===== src/rtl/mem_arbiter.sv =====
// Arbiter sharing one single-ported unified memory between instruction fetch and data access.
// Data normally wins; a waiting fetch is granted after MAX_D_STREAK consecutive data grants.
module mem_arbiter #(
    parameter int XLEN         = 32,
    parameter int ADDR_W       = 32,
    parameter int MAX_D_STREAK = 4
) (
    input  logic              clk,
    input  logic              rst,

    input  logic              if_req,
    input  logic [ADDR_W-1:0] if_addr,
    input  logic              if_flush,
    output logic              if_ack,
    output logic [XLEN-1:0]   if_rdata,

    input  logic              d_req,
    input  logic              d_we,
    input  logic [XLEN/8-1:0] d_be,
    input  logic [ADDR_W-1:0] d_addr,
    input  logic [XLEN-1:0]   d_wdata,
    output logic              d_ack,
    output logic [XLEN-1:0]   d_rdata,

    output logic              mem_req,
    output logic              mem_we,
    output logic [XLEN/8-1:0] mem_be,
    output logic [ADDR_W-1:0] mem_addr,
    output logic [XLEN-1:0]   mem_wdata,
    input  logic              mem_ack,
    input  logic [XLEN-1:0]   mem_rdata,

    output logic              stall_if,
    output logic              stall_mem,
    output logic              busy
);

    localparam int                  BE_W       = XLEN / 8;
    localparam int                  STREAK_W   = $clog2(MAX_D_STREAK + 1);
    localparam logic [STREAK_W-1:0] STREAK_MAX = STREAK_W'(MAX_D_STREAK);

    typedef enum logic [1:0] {
        IDLE = 2'd0,
        DATA = 2'd1,
        INST = 2'd2
    } state_e;

    state_e              state_q, state_d;
    logic                drop_q, drop_d;
    logic [STREAK_W-1:0] streak_q, streak_d;
    logic                mem_req_q, mem_req_d;
    logic                mem_we_q, mem_we_d;
    logic [BE_W-1:0]     mem_be_q, mem_be_d;
    logic [ADDR_W-1:0]   mem_addr_q, mem_addr_d;
    logic [XLEN-1:0]     mem_wdata_q, mem_wdata_d;

    always_comb begin
        // NOTE: every signal written here gets its default first, so no path can infer a latch.
        state_d     = state_q;
        drop_d      = drop_q;
        streak_d    = streak_q;
        mem_req_d   = mem_req_q;
        mem_we_d    = mem_we_q;
        mem_be_d    = mem_be_q;
        mem_addr_d  = mem_addr_q;
        mem_wdata_d = mem_wdata_q;

        unique case (state_q)
            IDLE: begin
                drop_d = 1'b0;
                if (d_req && ((streak_q < STREAK_MAX) || !if_req)) begin
                    state_d     = DATA;
                    mem_req_d   = 1'b1;
                    mem_we_d    = d_we;
                    mem_be_d    = d_be;
                    mem_addr_d  = d_addr;
                    mem_wdata_d = d_wdata;
                    // The streak only counts data grants that actually made a fetch wait.
                    if (if_req) begin
                        if (streak_q < STREAK_MAX) begin
                            streak_d = streak_q + 1'b1;
                        end
                    end else begin
                        streak_d = '0;
                    end
                end else if (if_req) begin
                    state_d    = INST;
                    mem_req_d  = 1'b1;
                    mem_we_d   = 1'b0;
                    mem_be_d   = '0;
                    mem_addr_d = if_addr;
                    streak_d   = '0;
                end
            end
            DATA, INST: begin
                // A flushed fetch still runs to completion on the bus; only its ack is hidden.
                if ((state_q == INST) && if_flush) begin
                    drop_d = 1'b1;
                end
                if (mem_ack) begin
                    state_d   = IDLE;
                    mem_req_d = 1'b0;
                    drop_d    = 1'b0;
                end
            end
            default: begin
                state_d   = IDLE;
                mem_req_d = 1'b0;
            end
        endcase
    end

    // NOTE: sequential state uses non-blocking assignments so every flop samples pre-edge values.
    always_ff @(posedge clk or negedge rst) begin
        if (!rst) begin
            state_q     <= IDLE;
            drop_q      <= 1'b0;
            streak_q    <= '0;
            mem_req_q   <= 1'b0;
            mem_we_q    <= 1'b0;
            mem_be_q    <= '0;
            mem_addr_q  <= '0;
            mem_wdata_q <= '0;
        end else begin
            state_q     <= state_d;
            drop_q      <= drop_d;
            streak_q    <= streak_d;
            mem_req_q   <= mem_req_d;
            mem_we_q    <= mem_we_d;
            mem_be_q    <= mem_be_d;
            mem_addr_q  <= mem_addr_d;
            mem_wdata_q <= mem_wdata_d;
        end
    end

    assign mem_req   = mem_req_q;
    assign mem_we    = mem_we_q;
    assign mem_be    = mem_be_q;
    assign mem_addr  = mem_addr_q;
    assign mem_wdata = mem_wdata_q;

    // Acks are combinational so the requester sees completion in the same cycle as mem_ack.
    assign d_ack    = mem_ack && (state_q == DATA);
    assign if_ack   = mem_ack && (state_q == INST) && !drop_q && !if_flush;
    assign if_rdata = mem_rdata;
    assign d_rdata  = mem_rdata;

    assign stall_if  = if_req && !if_ack;
    assign stall_mem = d_req && !d_ack;
    assign busy      = (state_q != IDLE);

endmodule


===== config.mk =====
export PLATFORM = ihp-sg13g2
export DESIGN_NAME = mem_arbiter
export DESIGN_NICKNAME = d
export VERILOG_FILES = /design/src/rtl/mem_arbiter.sv
export SDC_FILE = /design/constraint.sdc
export NUM_CORES = 1
export LEC_CHECK = 0
export BUFFER_PORTS_ARGS = -buffer_cell sg13g2_buf_2
export CORE_MARGIN = 35
export CORE_UTILIZATION = 44
export CTS_CLUSTER_DIAMETER = 80
export DETAILED_ROUTE_END_ITERATION = 12
export GPL_TIMING_DRIVEN = 0
export PLACE_DENSITY = 0.82
export SYNTH_ARGS = -nofsm -noshare
export SYNTH_HDL_FRONTEND = slang
export SYNTH_SLANG_ARGS = --single-unit

===== constraint.sdc =====
create_clock -name clk -period 1.22 [get_ports clk]
set_input_delay 0.244 -clock clk [delete_from_list [all_inputs] [get_ports clk]]
set_output_delay 0.244 -clock clk [all_outputs]
set_load 0.05 [all_outputs]

## Yosys cells after proc, flatten, opt, wreduce, memory -nomap -nowiden

Index checks and enable logic that the tools add are counted.

- Bits in registers: 76
- Input bits: 139
- Output and inout port bits: 139
- Logic and storage cells: 61

- Add/sub/neg operators: 1
- $lt $le $gt $ge: 1
- Equality and inequality tests: 6
- Mux-type cells: 21
- Reduce and logical (&&, ||, !) cells: 24

Operators by type and width:

| kind | count |
|---|---|
| 32-bit 2-to-1 mux | 2 |
| 3-bit 2-to-1 mux | 4 |
| 3-bit != test (second input constant) | 3 |
| 1-bit logical AND | 8 |
| 4-bit 2-to-1 mux | 2 |
| 2-bit AND reduction | 4 |
| 1-bit 2-to-1 mux | 7 |
| 2-bit 2-to-1 mux | 3 |
| 2-bit nonzero test | 3 |
| 1-bit logical NOT | 5 |
| 1-bit one-hot mux with 2 select lines | 2 |
| 2-bit one-hot mux with 2 select lines | 1 |
| 3-bit by 1-bit adder with 3-bit output (second input constant) | 1 |
| 3-bit less-than comparator (second input constant) | 1 |
| 3-bit AND reduction | 1 |
| 2-bit by 1-bit equality test with 1-bit output (second input constant) | 1 |
| 2-bit equality test (second input constant) | 1 |
| 2-bit logical NOT | 1 |
| 2-bit != test (second input constant) | 1 |
| 2-bit OR reduction | 1 |
| 1-bit logical OR | 1 |

## Depth between registers and ports, before layout

Gate-level depths: netlist (run 1).

- Depth after elaboration: 6
- Gate-level depth with buffers: 6
- Depth with buffers taken out: 4

## Least setup slack after synthesis (run 1)

OpenSTA, ideal clock, no wires.

- Path kind: reg-to-output
- Start: register state_q[1]
- End: output port stall_if
- Data arrival time: 1493 ps
- Required time: 976 ps
- Path slack: -517 ps
- Cell stages (with the launch flop): 4
- Cell sequence: dfrbpq_1 nand2b_1 nor4_1 nor2b_1

- Word-level cells in the longest chain between the ends: 6

Ends and longest elaborated chain:

| item | RTL line | RTL |
|---|---|---|
| start: declaration | 48 | `state_e state_q, state_d;` |
| start signal: assignment | 125 | `state_q <= state_d;` |
| 2-bit equality test | 144 | `assign if_ack = mem_ack && (state_q == INST) && !drop_q && !if_flush;` |
| 1-bit logical AND (3 in a row) | 144 |  |
| named net if_ack | 14 | `output logic if_ack,` |
| 1-bit logical NOT | 148 | `assign stall_if = if_req && !if_ack;` |
| 1-bit logical AND | 148 |  |
| end: declaration | 33 | `output logic stall_if,` |

The timed path passes the listed nets, and every way through them passes these cells.

## Final worst setup path (run 1)

- Start: input port if_req
- End: output port stall_if

- Word-level cells in the longest chain between the ends: 1

Ends and longest elaborated chain:

| item | RTL line | RTL |
|---|---|---|
| start: declaration | 11 | `input logic if_req,` |
| 1-bit logical AND | 148 |  |

Every way passes these cells.

==> qor.yml, run 1 <==
num_rows: 32
routed_via_density: 5.74
cts_buffer_depth: 2
wl_mm: 28.1
grt_max_degree: 17
area_growth_pct: 49.4
port_buffers: 244
mostFrequentLayoutCell: "buf_2"
status: "finished with violations"
clkTransAtPathRegs_ns: 0.03
ys_seq_elements: 76
clkPwrFrac_pct: 14.2
antenna_found_initial: 0
path_class: "input port to output pin"
fin_crit_ns: 1.24
firstDrtPassIters: 4
pwr_density_cell_nw_per_um2: 1230
path_buf_inv: 6
dpl_cell_area_um2: 9340
yosysWarnings: 1
routabilityCongestion: 0.633
place_hpwl_mm: 24.3
worst_pin_slew_ns: 0.259
postCtsHoldBufs: 0
synth_area_leader_cell: "dfrbpq_1"
final_cell_area_um2: 10100
pwr-share-seq_pct: 43.1
syn_nets: 529
core-area_um2: 15000
fin_ws_ns: -0.0187
violations: "fanout limit, setup timing"
drv_fanout: 1
worstPathArrival_ns: 0.99
grt_pass1_vias: 4338
synthesis.area_um2: 6790
fin_setup_tns_ns: -0.0187
yosys.area.top_type_share_pct: 54.9
dp_cells: 679
dieArea_um2: 37700
grt.total_usage_pct: 9.50
avgSynthCellArea_um2: 17.4
timing.critical_path.slowest_stage_cell: "buf_4"
diodes: 0
taps: 0
cts_buffers: 17
die_h_um: 194
start_util_pct: 45.3
grt_pass1_wl_mm: 37.4
pin_count: 278
max_slew_margin_pct: 89.7
maxCapViolCount: 0
ant_nets: 0
p_leak_nw: 378
cts-root-buf: "buf_4"
drv_slew: 0
dr_total_vias: 4141
slowest_delay_ns: 0.13
finalHoldViolations: 0
htreeDepth: 4
power.switching_w: 0.00468
fin_skew_ns: 0.00731
post-route-period-util_pct: 102
layout_common_cells: "249 x buf_2, 142 x buf_1, 74 x dfrbpq_1"
pre_cts_ws_ns: -0.398
drc: 0
fmax_mhz: 807
critPathMaxFanout: 8
irDropWorstVdd_v: 0.0307
avgRoutedWirePerCell_um: 39.0
crit_chain: "buf_2 > buf_1 > buf_8 > buf_1 > buf_4 > nor2b_2 > buf_8"
p_int_w: 0.00780
ys_seq_area_share_pct: 54.9
yosysUniqueCellTypes: 21
comb_power_share_pct: 42.7
hold_path_class: "input port to flip-flop"
rsz0062_at_grt: "yes"
finalSetupViolations: 1
final_cells: 721
die_w_um: 194
start_kind: "input port"
syn_inst: 390
cts_tree: "done"
cts_sinks: 76
p_total_w: 0.0125
yosys-top-cells-area: "dfrbpq_1 55%, nand4_1 10%, buf_1 10%"
end_kind: "output pin"
first_iter_violations: 277
drive_gt1_share_pct: 40.6
clk_latency_ns: 0.33
cp_top_family: "buffers and inverters"
swShare_pct: 37.5
required_ns: 0.98
fin_nets: 848
grt_overflow: 0
-- area by class of cell --
type	count	area, µm²
plain buffers	96	720
multi-input cells	207	2320
flip-flops and latches	76	3730
inverters	9	54.4
clock buffers	27	464
clock inverters	4	21.8
repair buffers	302	2830
fillers	756	4840
-- power by group through the flow --
stage	clock (W)	combinational (W)	sequential (W)
floorplan	0	0.00147	0.00716
CTS	0.00180	0.00519	0.00538
detailed placement	0	0.00509	0.00542
global route	0.00189	0.00561	0.00547
global placement	0	0.00489	0.00537
finish	0.00178	0.00533	0.00538
-- Yosys cell counts --
cell type and n:
mux2_1 32, nand3_1 35, inv_1 9, nor2b_1 6, a22oi_1 1, nor2_2 1
nand2b_1 4, nor2_1 1, or2_1 1, and2_1 1, a21oi_1 1, a21o_1 3
nand4_1 64, buf_1 94, buf_4 1, buf_2 3, dfrbpq_1 76, nand2_1 5
o21ai_1 49, nor4_1 1, nor3_1 2
-- final timing paths --
check	end	startpoint	slack, ns	cells after the start
max in group asynchronous	mem_wdata[23]	rst	0.15	5
min	mem_be[2]	d_be[2]	0.09	3
min reg2reg	mem_be[2]	mem_be[2]	0.29	2
min in group asynchronous	mem_wdata[31]	rst	0.22	2
max reg2reg	mem_wdata[5]	state_q[1]	0.07	7
max	stall_if	if_req	-0.02	7
-- metrics by stage --
| step | hold WS [ns] | util (%) |
|---|---|---|
| after floorplan | 0.288 | - |
| after detailed placement | 0.285 | 62.4 |
| final | 0.0866 | 67.7 |
| after global routing | 0.0595 | 67.7 |
| after CTS | 0.0752 | 66.7 |
| after global placement | 0.280 | 60.2 |
-- sequential cells by signal, indices dropped and copies added, names as in the netlist --
signal	cells
mem_addr	32
drop_q	1
state_q	2
mem_req	1
streak_q	3
mem_wdata	32
mem_we	1
mem_be	4
-- timing repair --
action                     4_1_cts  5_1_grt
setup buffers                    8        5
pin swaps                        3        2
setup endpoints to repair       48       50
gates resized for setup         26       24
-- worst min-delay path, cell delays in order --
cell and delay (ns):
buf_2 0.06, inv_1 0.03, o21ai_1 0.05
-- cell families after synthesis --
kind of cell           share of synthesized area [%]
multiplexers                                    8.56
AND/OR/NAND/NOR                                 17.8
AO/OA/AOI/OAI                                   7.41
flip-flops                                      54.9
buffers and inverters                           11.4
-- per-layer routing --
layer,routed length [µm],up-vias,part of all wire (%),track usage (%)
Metal1,-,2062,-,-
Metal2,15300,1964,55,24.3
Metal3,12100,115,43,14.6
Metal4,711,0,2.5,0.176
Metal5,0,-,0,0
No activity file was read; power rests on OpenSTA's default activity.
==> inputs of run 2 (changes only) <==
--- a/config.mk
+++ b/config.mk
@@ -7,11 +7,12 @@
 export LEC_CHECK = 0
 export BUFFER_PORTS_ARGS = -buffer_cell sg13g2_buf_2
 export CORE_MARGIN = 35
-export CORE_UTILIZATION = 44
+export CORE_UTILIZATION = 45
+export CTS_BUF_LIST = sg13g2_buf_4 sg13g2_buf_8
 export CTS_CLUSTER_DIAMETER = 80
 export DETAILED_ROUTE_END_ITERATION = 12
 export GPL_TIMING_DRIVEN = 0
-export PLACE_DENSITY = 0.82
+export PLACE_DENSITY = 0.84
 export SYNTH_ARGS = -nofsm -noshare
 export SYNTH_HDL_FRONTEND = slang
 export SYNTH_SLANG_ARGS = --single-unit
==> run 2 against run 1 <==
Against the previous run: the run still ends with fanout limit, setup timing unresolved; register-to-register slack worse by 0.07 ns; wire length up 2.1%; clock skew down 0.0027 ns; final area up 3.1%; clock-buffer cell count shrank 10; flip-flop and latch count is the same; hold slack got worse by 0.0041 ns; via count increased by 3.9%; sequential power about the same; global-route usage rose by 0.39 points.
==> qor.yml, run 2 (synthesis gave the netlist of run 1 again) <==
core-area_um2: 14300
worstPathArrival_ns: 1.01
die_h_um: 193
cts_buffers: 17
end_kind: "output pin"
postCtsHoldBufs: 0
reg2reg_from: "state_q[1]"
hold_start: "d_we"
cts_sinks: 76
hold_path_class: "input port to flip-flop"
fin_skew_ns: 0.00462
pre_cts_ws_ns: -0.366
avgRoutedWirePerCell_um: 38.7
reg2reg_to: "mem_wdata[9]"
ant_nets: 0
routed_via_density: 5.80
start_util_pct: 47.3
routabilityCongestion: 0.619
layout_common_cells: "251 x buf_2, 148 x buf_1, 74 x dfrbpq_1"
busiest_layer: "Metal2"
post-route-period-util_pct: 103
rsz0062_at_grt: "yes"
cts_tree: "done"
max_slew_margin_pct: 89.6
maxCapViolCount: 0
clkTransAtPathRegs_ns: 0.03
fin_nets: 868
area_growth_pct: 54.0
num_rows: 31
grt_pass1_vias: 4327
finalSetupViolations: 2
fin_crit_ns: 1.26
fin_ws_ns: -0.0358
firstDrtPassIters: 5
status: "finished with violations"
drive_gt1_share_pct: 40.2
place_hpwl_mm: 24.5
die_w_um: 193
required_ns: 0.98
cts_buffer_depth: 2
drc: 0
fin_setup_tns_ns: -0.0449
path_class: "input port to output pin"
p_leak_nw: 332
cts-root-buf: "buf_4"
pin_count: 278
antenna_found_initial: 0
port_buffers: 244
worstHoldEndpoint: "mem_we"
dr_total_vias: 4301
critPathMaxFanout: 8
first_iter_violations: 320
fmax_mhz: 796
drv_slew: 0
grt_util_metal2_pct: 26.3
violations: "fanout limit, setup timing"
start_kind: "input port"
hold_depth: 3
r2r_slack_ns: 0
irDropWorstVdd_v: 0.0211
grt_max_degree: 17
drv_fanout: 1
pwr_density_cell_nw_per_um2: 1220
mostFrequentLayoutCell: "buf_2"
worst_pin_slew_ns: 0.262
finalHoldViolations: 0
grt_pass1_wl_mm: 38.5
grt_use_metal3_pct: 14.1
metal4_usage_pct: 0.603
taps: 0
clk_latency_ns: 0.33
n_fill_cell: 662
htreeDepth: 4
dieArea_um2: 37200
hold_slack_ns: 0.0825
grt_overflow: 0
grt.total_usage_pct: 9.90
seq_area_um2: 3730
p_total_w: 0.0128
multi_input_area_um2: 2320
wl_mm: 28.7
diodes: 0
worst-r2r-cell-count: 8
## run 2: final cells by class
type / instances / area share [%]
multi-input cells: 207 / 22.2
clock inverters: 14 / 0.729
plain buffers: 97 / 7.55
repair buffers: 321 / 29.5
clock buffers: 17 / 3.75
flip-flops and latches: 76 / 35.7
inverters: 9 / 0.521
## run 2: per-layer routing
layer	part of all wire, %	vias to the layer above	routed length [µm]
Metal5	0.11	-	32
Metal2	56	2038	16000
Metal3	40	160	11600
Metal4	3.9	4	1110
Metal1	-	2099	-
## run 2: critical path, stage by stage
cell	delay, ns
buf_2	0.06
buf_1	0.11
buf_4	0.13
buf_1	0.13
buf_8	0.11
nor2b_2	0.12
buf_8	0.10
## run 2: per-stage QoR
step / cell area, µm² / util, % / cells
after floorplan: 6800 / - / 390
after global placement: 9020 / 62.9 / 634
after detailed placement: 9340 / 65.1 / 679
after CTS: 10100 / 70.6 / 726
after global routing: 10400 / 72.9 / 741
final: 10400 / 72.9 / 741
## run 2: worst max-delay path by stage
stage / from / endpoint / slack [ns] / cells after the start
after floorplan: state_q[0] / stall_if / -0.04 / 3
after global placement: rst / mem_addr[26] / -0.20 / 1
after detailed placement: if_req / mem_wdata[9] / -0.37 / 8
after CTS: state_q[0] / stall_if / -0.04 / 4
after global routing: state_q[0] / stall_if / -0.09 / 4
final: if_req / stall_if / -0.04 / 7
## run 2: power breakdown
part	internal (W)	switching, W
clock	0.00102	0.000717
sequential	0.00496	0.000431
combinational	0.00197	0.00366
## run 2: timing repair
item / CTS / global route
setup buffers: 17 / 18
gates resized for setup: 36 / 28
endpoints found under the setup margin: 48 / 53
pin swaps: 2 / 1
==> inputs of run 3 (changes only) <==
--- a/config.mk
+++ b/config.mk
@@ -6,7 +6,7 @@
 export NUM_CORES = 1
 export LEC_CHECK = 0
 export BUFFER_PORTS_ARGS = -buffer_cell sg13g2_buf_2
-export CORE_MARGIN = 35
+export CORE_MARGIN = 24
 export CORE_UTILIZATION = 45
 export CTS_BUF_LIST = sg13g2_buf_4 sg13g2_buf_8
 export CTS_CLUSTER_DIAMETER = 80
==> run 3 against run 2 <==
Against the previous run: the run still ends with fanout limit, setup timing unresolved; setup slack improved by 0.0082 ns; cell count is 2.6% lower; flip-flop and latch count unchanged; core utilization fell by 2.0 points; sequential share of layout area is 1.0 points higher; critical path depth stayed put; via count shrank 3.7%; hold slack worse by 0.0098 ns.
==> qor.yml, run 3 (synthesis gave the netlist of run 1 again) <==
drc: 0
path_class: "input port to output pin"
fmax_mhz: 802
die_w_um: 171
n_fill_cell: 657
fin_nets: 848
drive_gt1_share_pct: 40.6
pwr_density_cell_nw_per_um2: 1220
place_hpwl_mm: 20.3
irDropWorstVdd_v: 0.0242
p_leak_nw: 346
fin_ws_ns: -0.0276
worst_pin_slew_ns: 0.258
mostFrequentLayoutCell: "buf_2"
routabilityCongestion: 0.629
swShare_pct: 37.5
dieArea_um2: 29200
clk_latency_ns: 0.34
grt.total_usage_pct: 10.8
metal4_usage_pct: 0.637
grt_overflow: 0
avgRoutedWirePerCell_um: 33.7
end_kind: "output pin"
fin_crit_ns: 1.25
die_h_um: 171
cts_buffer_depth: 2
post-route-period-util_pct: 102
power.switching_w: 0.00467
hold_slack_ns: 0.0727
hold_path_class: "input port to flip-flop"
port_buffers: 244
cts_buffers: 17
worstPathArrival_ns: 1.00
drv_fanout: 1
seq_area_um2: 3730
area_growth_pct: 49.7
first_iter_violations: 356
clkTransAtPathRegs_ns: 0.04
cts_tree: "done"
pre_cts_ws_ns: -0.399
diodes: 0
finalHoldViolations: 0
core-area_um2: 14300
grt_util_metal2_pct: 27.7
grt_pass1_wl_mm: 34.2
layout_common_cells: "249 x buf_2, 129 x buf_1, 74 x dfrbpq_1"
p_int_w: 0.00778
dr_total_vias: 4141
violations: "fanout limit, setup timing"
drv_slew: 0
num_rows: 31
start_kind: "input port"
critPathMaxFanout: 8
finalSetupViolations: 1
clkPwrFrac_pct: 14.1
wl_mm: 24.3
start_util_pct: 47.3
max_slew_margin_pct: 89.7
status: "finished with violations"
comb_power_share_pct: 42.7
pwr-share-seq_pct: 43.3
routed_via_density: 5.74
firstDrtPassIters: 4
rsz0062_at_grt: "yes"
grt_pass1_vias: 4318
maxCapViolCount: 0
antenna_found_initial: 0
r2r_slack_ns: 0.05
pin_count: 278
fin_skew_ns: 0.00783
p_total_w: 0.0124
ant_nets: 0
busiest_layer: "Metal2"
required_ns: 0.98
cts-root-buf: "buf_4"
grt_use_metal3_pct: 16.2
taps: 0
htreeDepth: 4
cts_sinks: 76
grt_max_degree: 17
multi_input_area_um2: 2310
## run 3: cell count changes in the layout (fill, tap and decap cells not counted), moves of 2 or more
cell,previous run,this run
buf_1,148,129
buf_16,6,1
buf_2,251,249
buf_4,7,11
buf_8,23,25
nor2b_1,3,5
nor2b_2,3,1
## run 3: metal layers
layer | share of wire (%) | vias to the layer above | routed length, µm
Metal5 | 0 | - | 0
Metal4 | 4.7 | 0 | 1140
Metal3 | 42 | 146 | 10300
Metal2 | 53 | 1941 | 12900
Metal1 | - | 2054 | -
## run 3: worst max-delay path, cell delays in order
cell and delay, ns:
buf_2 0.07, buf_1 0.10, buf_4 0.13, buf_1 0.13, buf_8 0.11, nor2b_2 0.11, buf_8 0.10
## run 3: worst paths after layout
kind | startpoint | end | depth (start not counted)
worst max-delay path | if_req | stall_if | 7
worst min-delay path | d_be[1] | mem_be[1] | 3
worst max register to register | streak_q[2] | mem_addr[29] | 6
worst min register to register | mem_be[1] | mem_be[1] | 2
max in group asynchronous | rst | mem_addr[31] | 4
min in group asynchronous | rst | mem_wdata[8] | 2
## run 3: final cells by class
| class | instances | share of cell area [%] |
|---|---|---|
| clock buffer | 17 | 3.86 |
| clock inverter | 15 | 0.804 |
| sequential | 76 | 36.7 |
| buffer | 97 | 7.38 |
| inverter | 9 | 0.536 |
| timing repair buffer | 301 | 28.0 |
| multi-input combinational | 207 | 22.7 |
## run 3: repair_timing
| item | in CTS | in global routing |
|---|---|---|
| hold buffers | 0 | 0 |
| gates resized for setup | 25 | 28 |
| setup buffers | 8 | 5 |
| setup endpoints to repair | 46 | 53 |
| pin swaps | 3 | 1 |
## run 3: power by group through the flow
stage,Clock [W],Combinational [W],Sequential [W]
final,0.00175,0.00531,0.00538
after global routing,0.00186,0.00559,0.00548
after CTS,0.00177,0.00511,0.00539
after detailed placement,0,0.00500,0.00542
after global placement,0,0.00480,0.00536
after floorplan,0,0.00147,0.00716
## run 3: through the flow
step / std cells / TNS, ns / cell area (µm²) / util (%)
global route: 722 / -0.273 / 10200 / 70.8
finish: 722 / -0.0276 / 10200 / 70.8
floorplan: 390 / -0.0437 / 6800 / -
detailed placement: 678 / -12.62 / 9340 / 65.1
global placement: 634 / -15.04 / 9020 / 62.9
CTS: 717 / -0.0274 / 9960 / 69.4
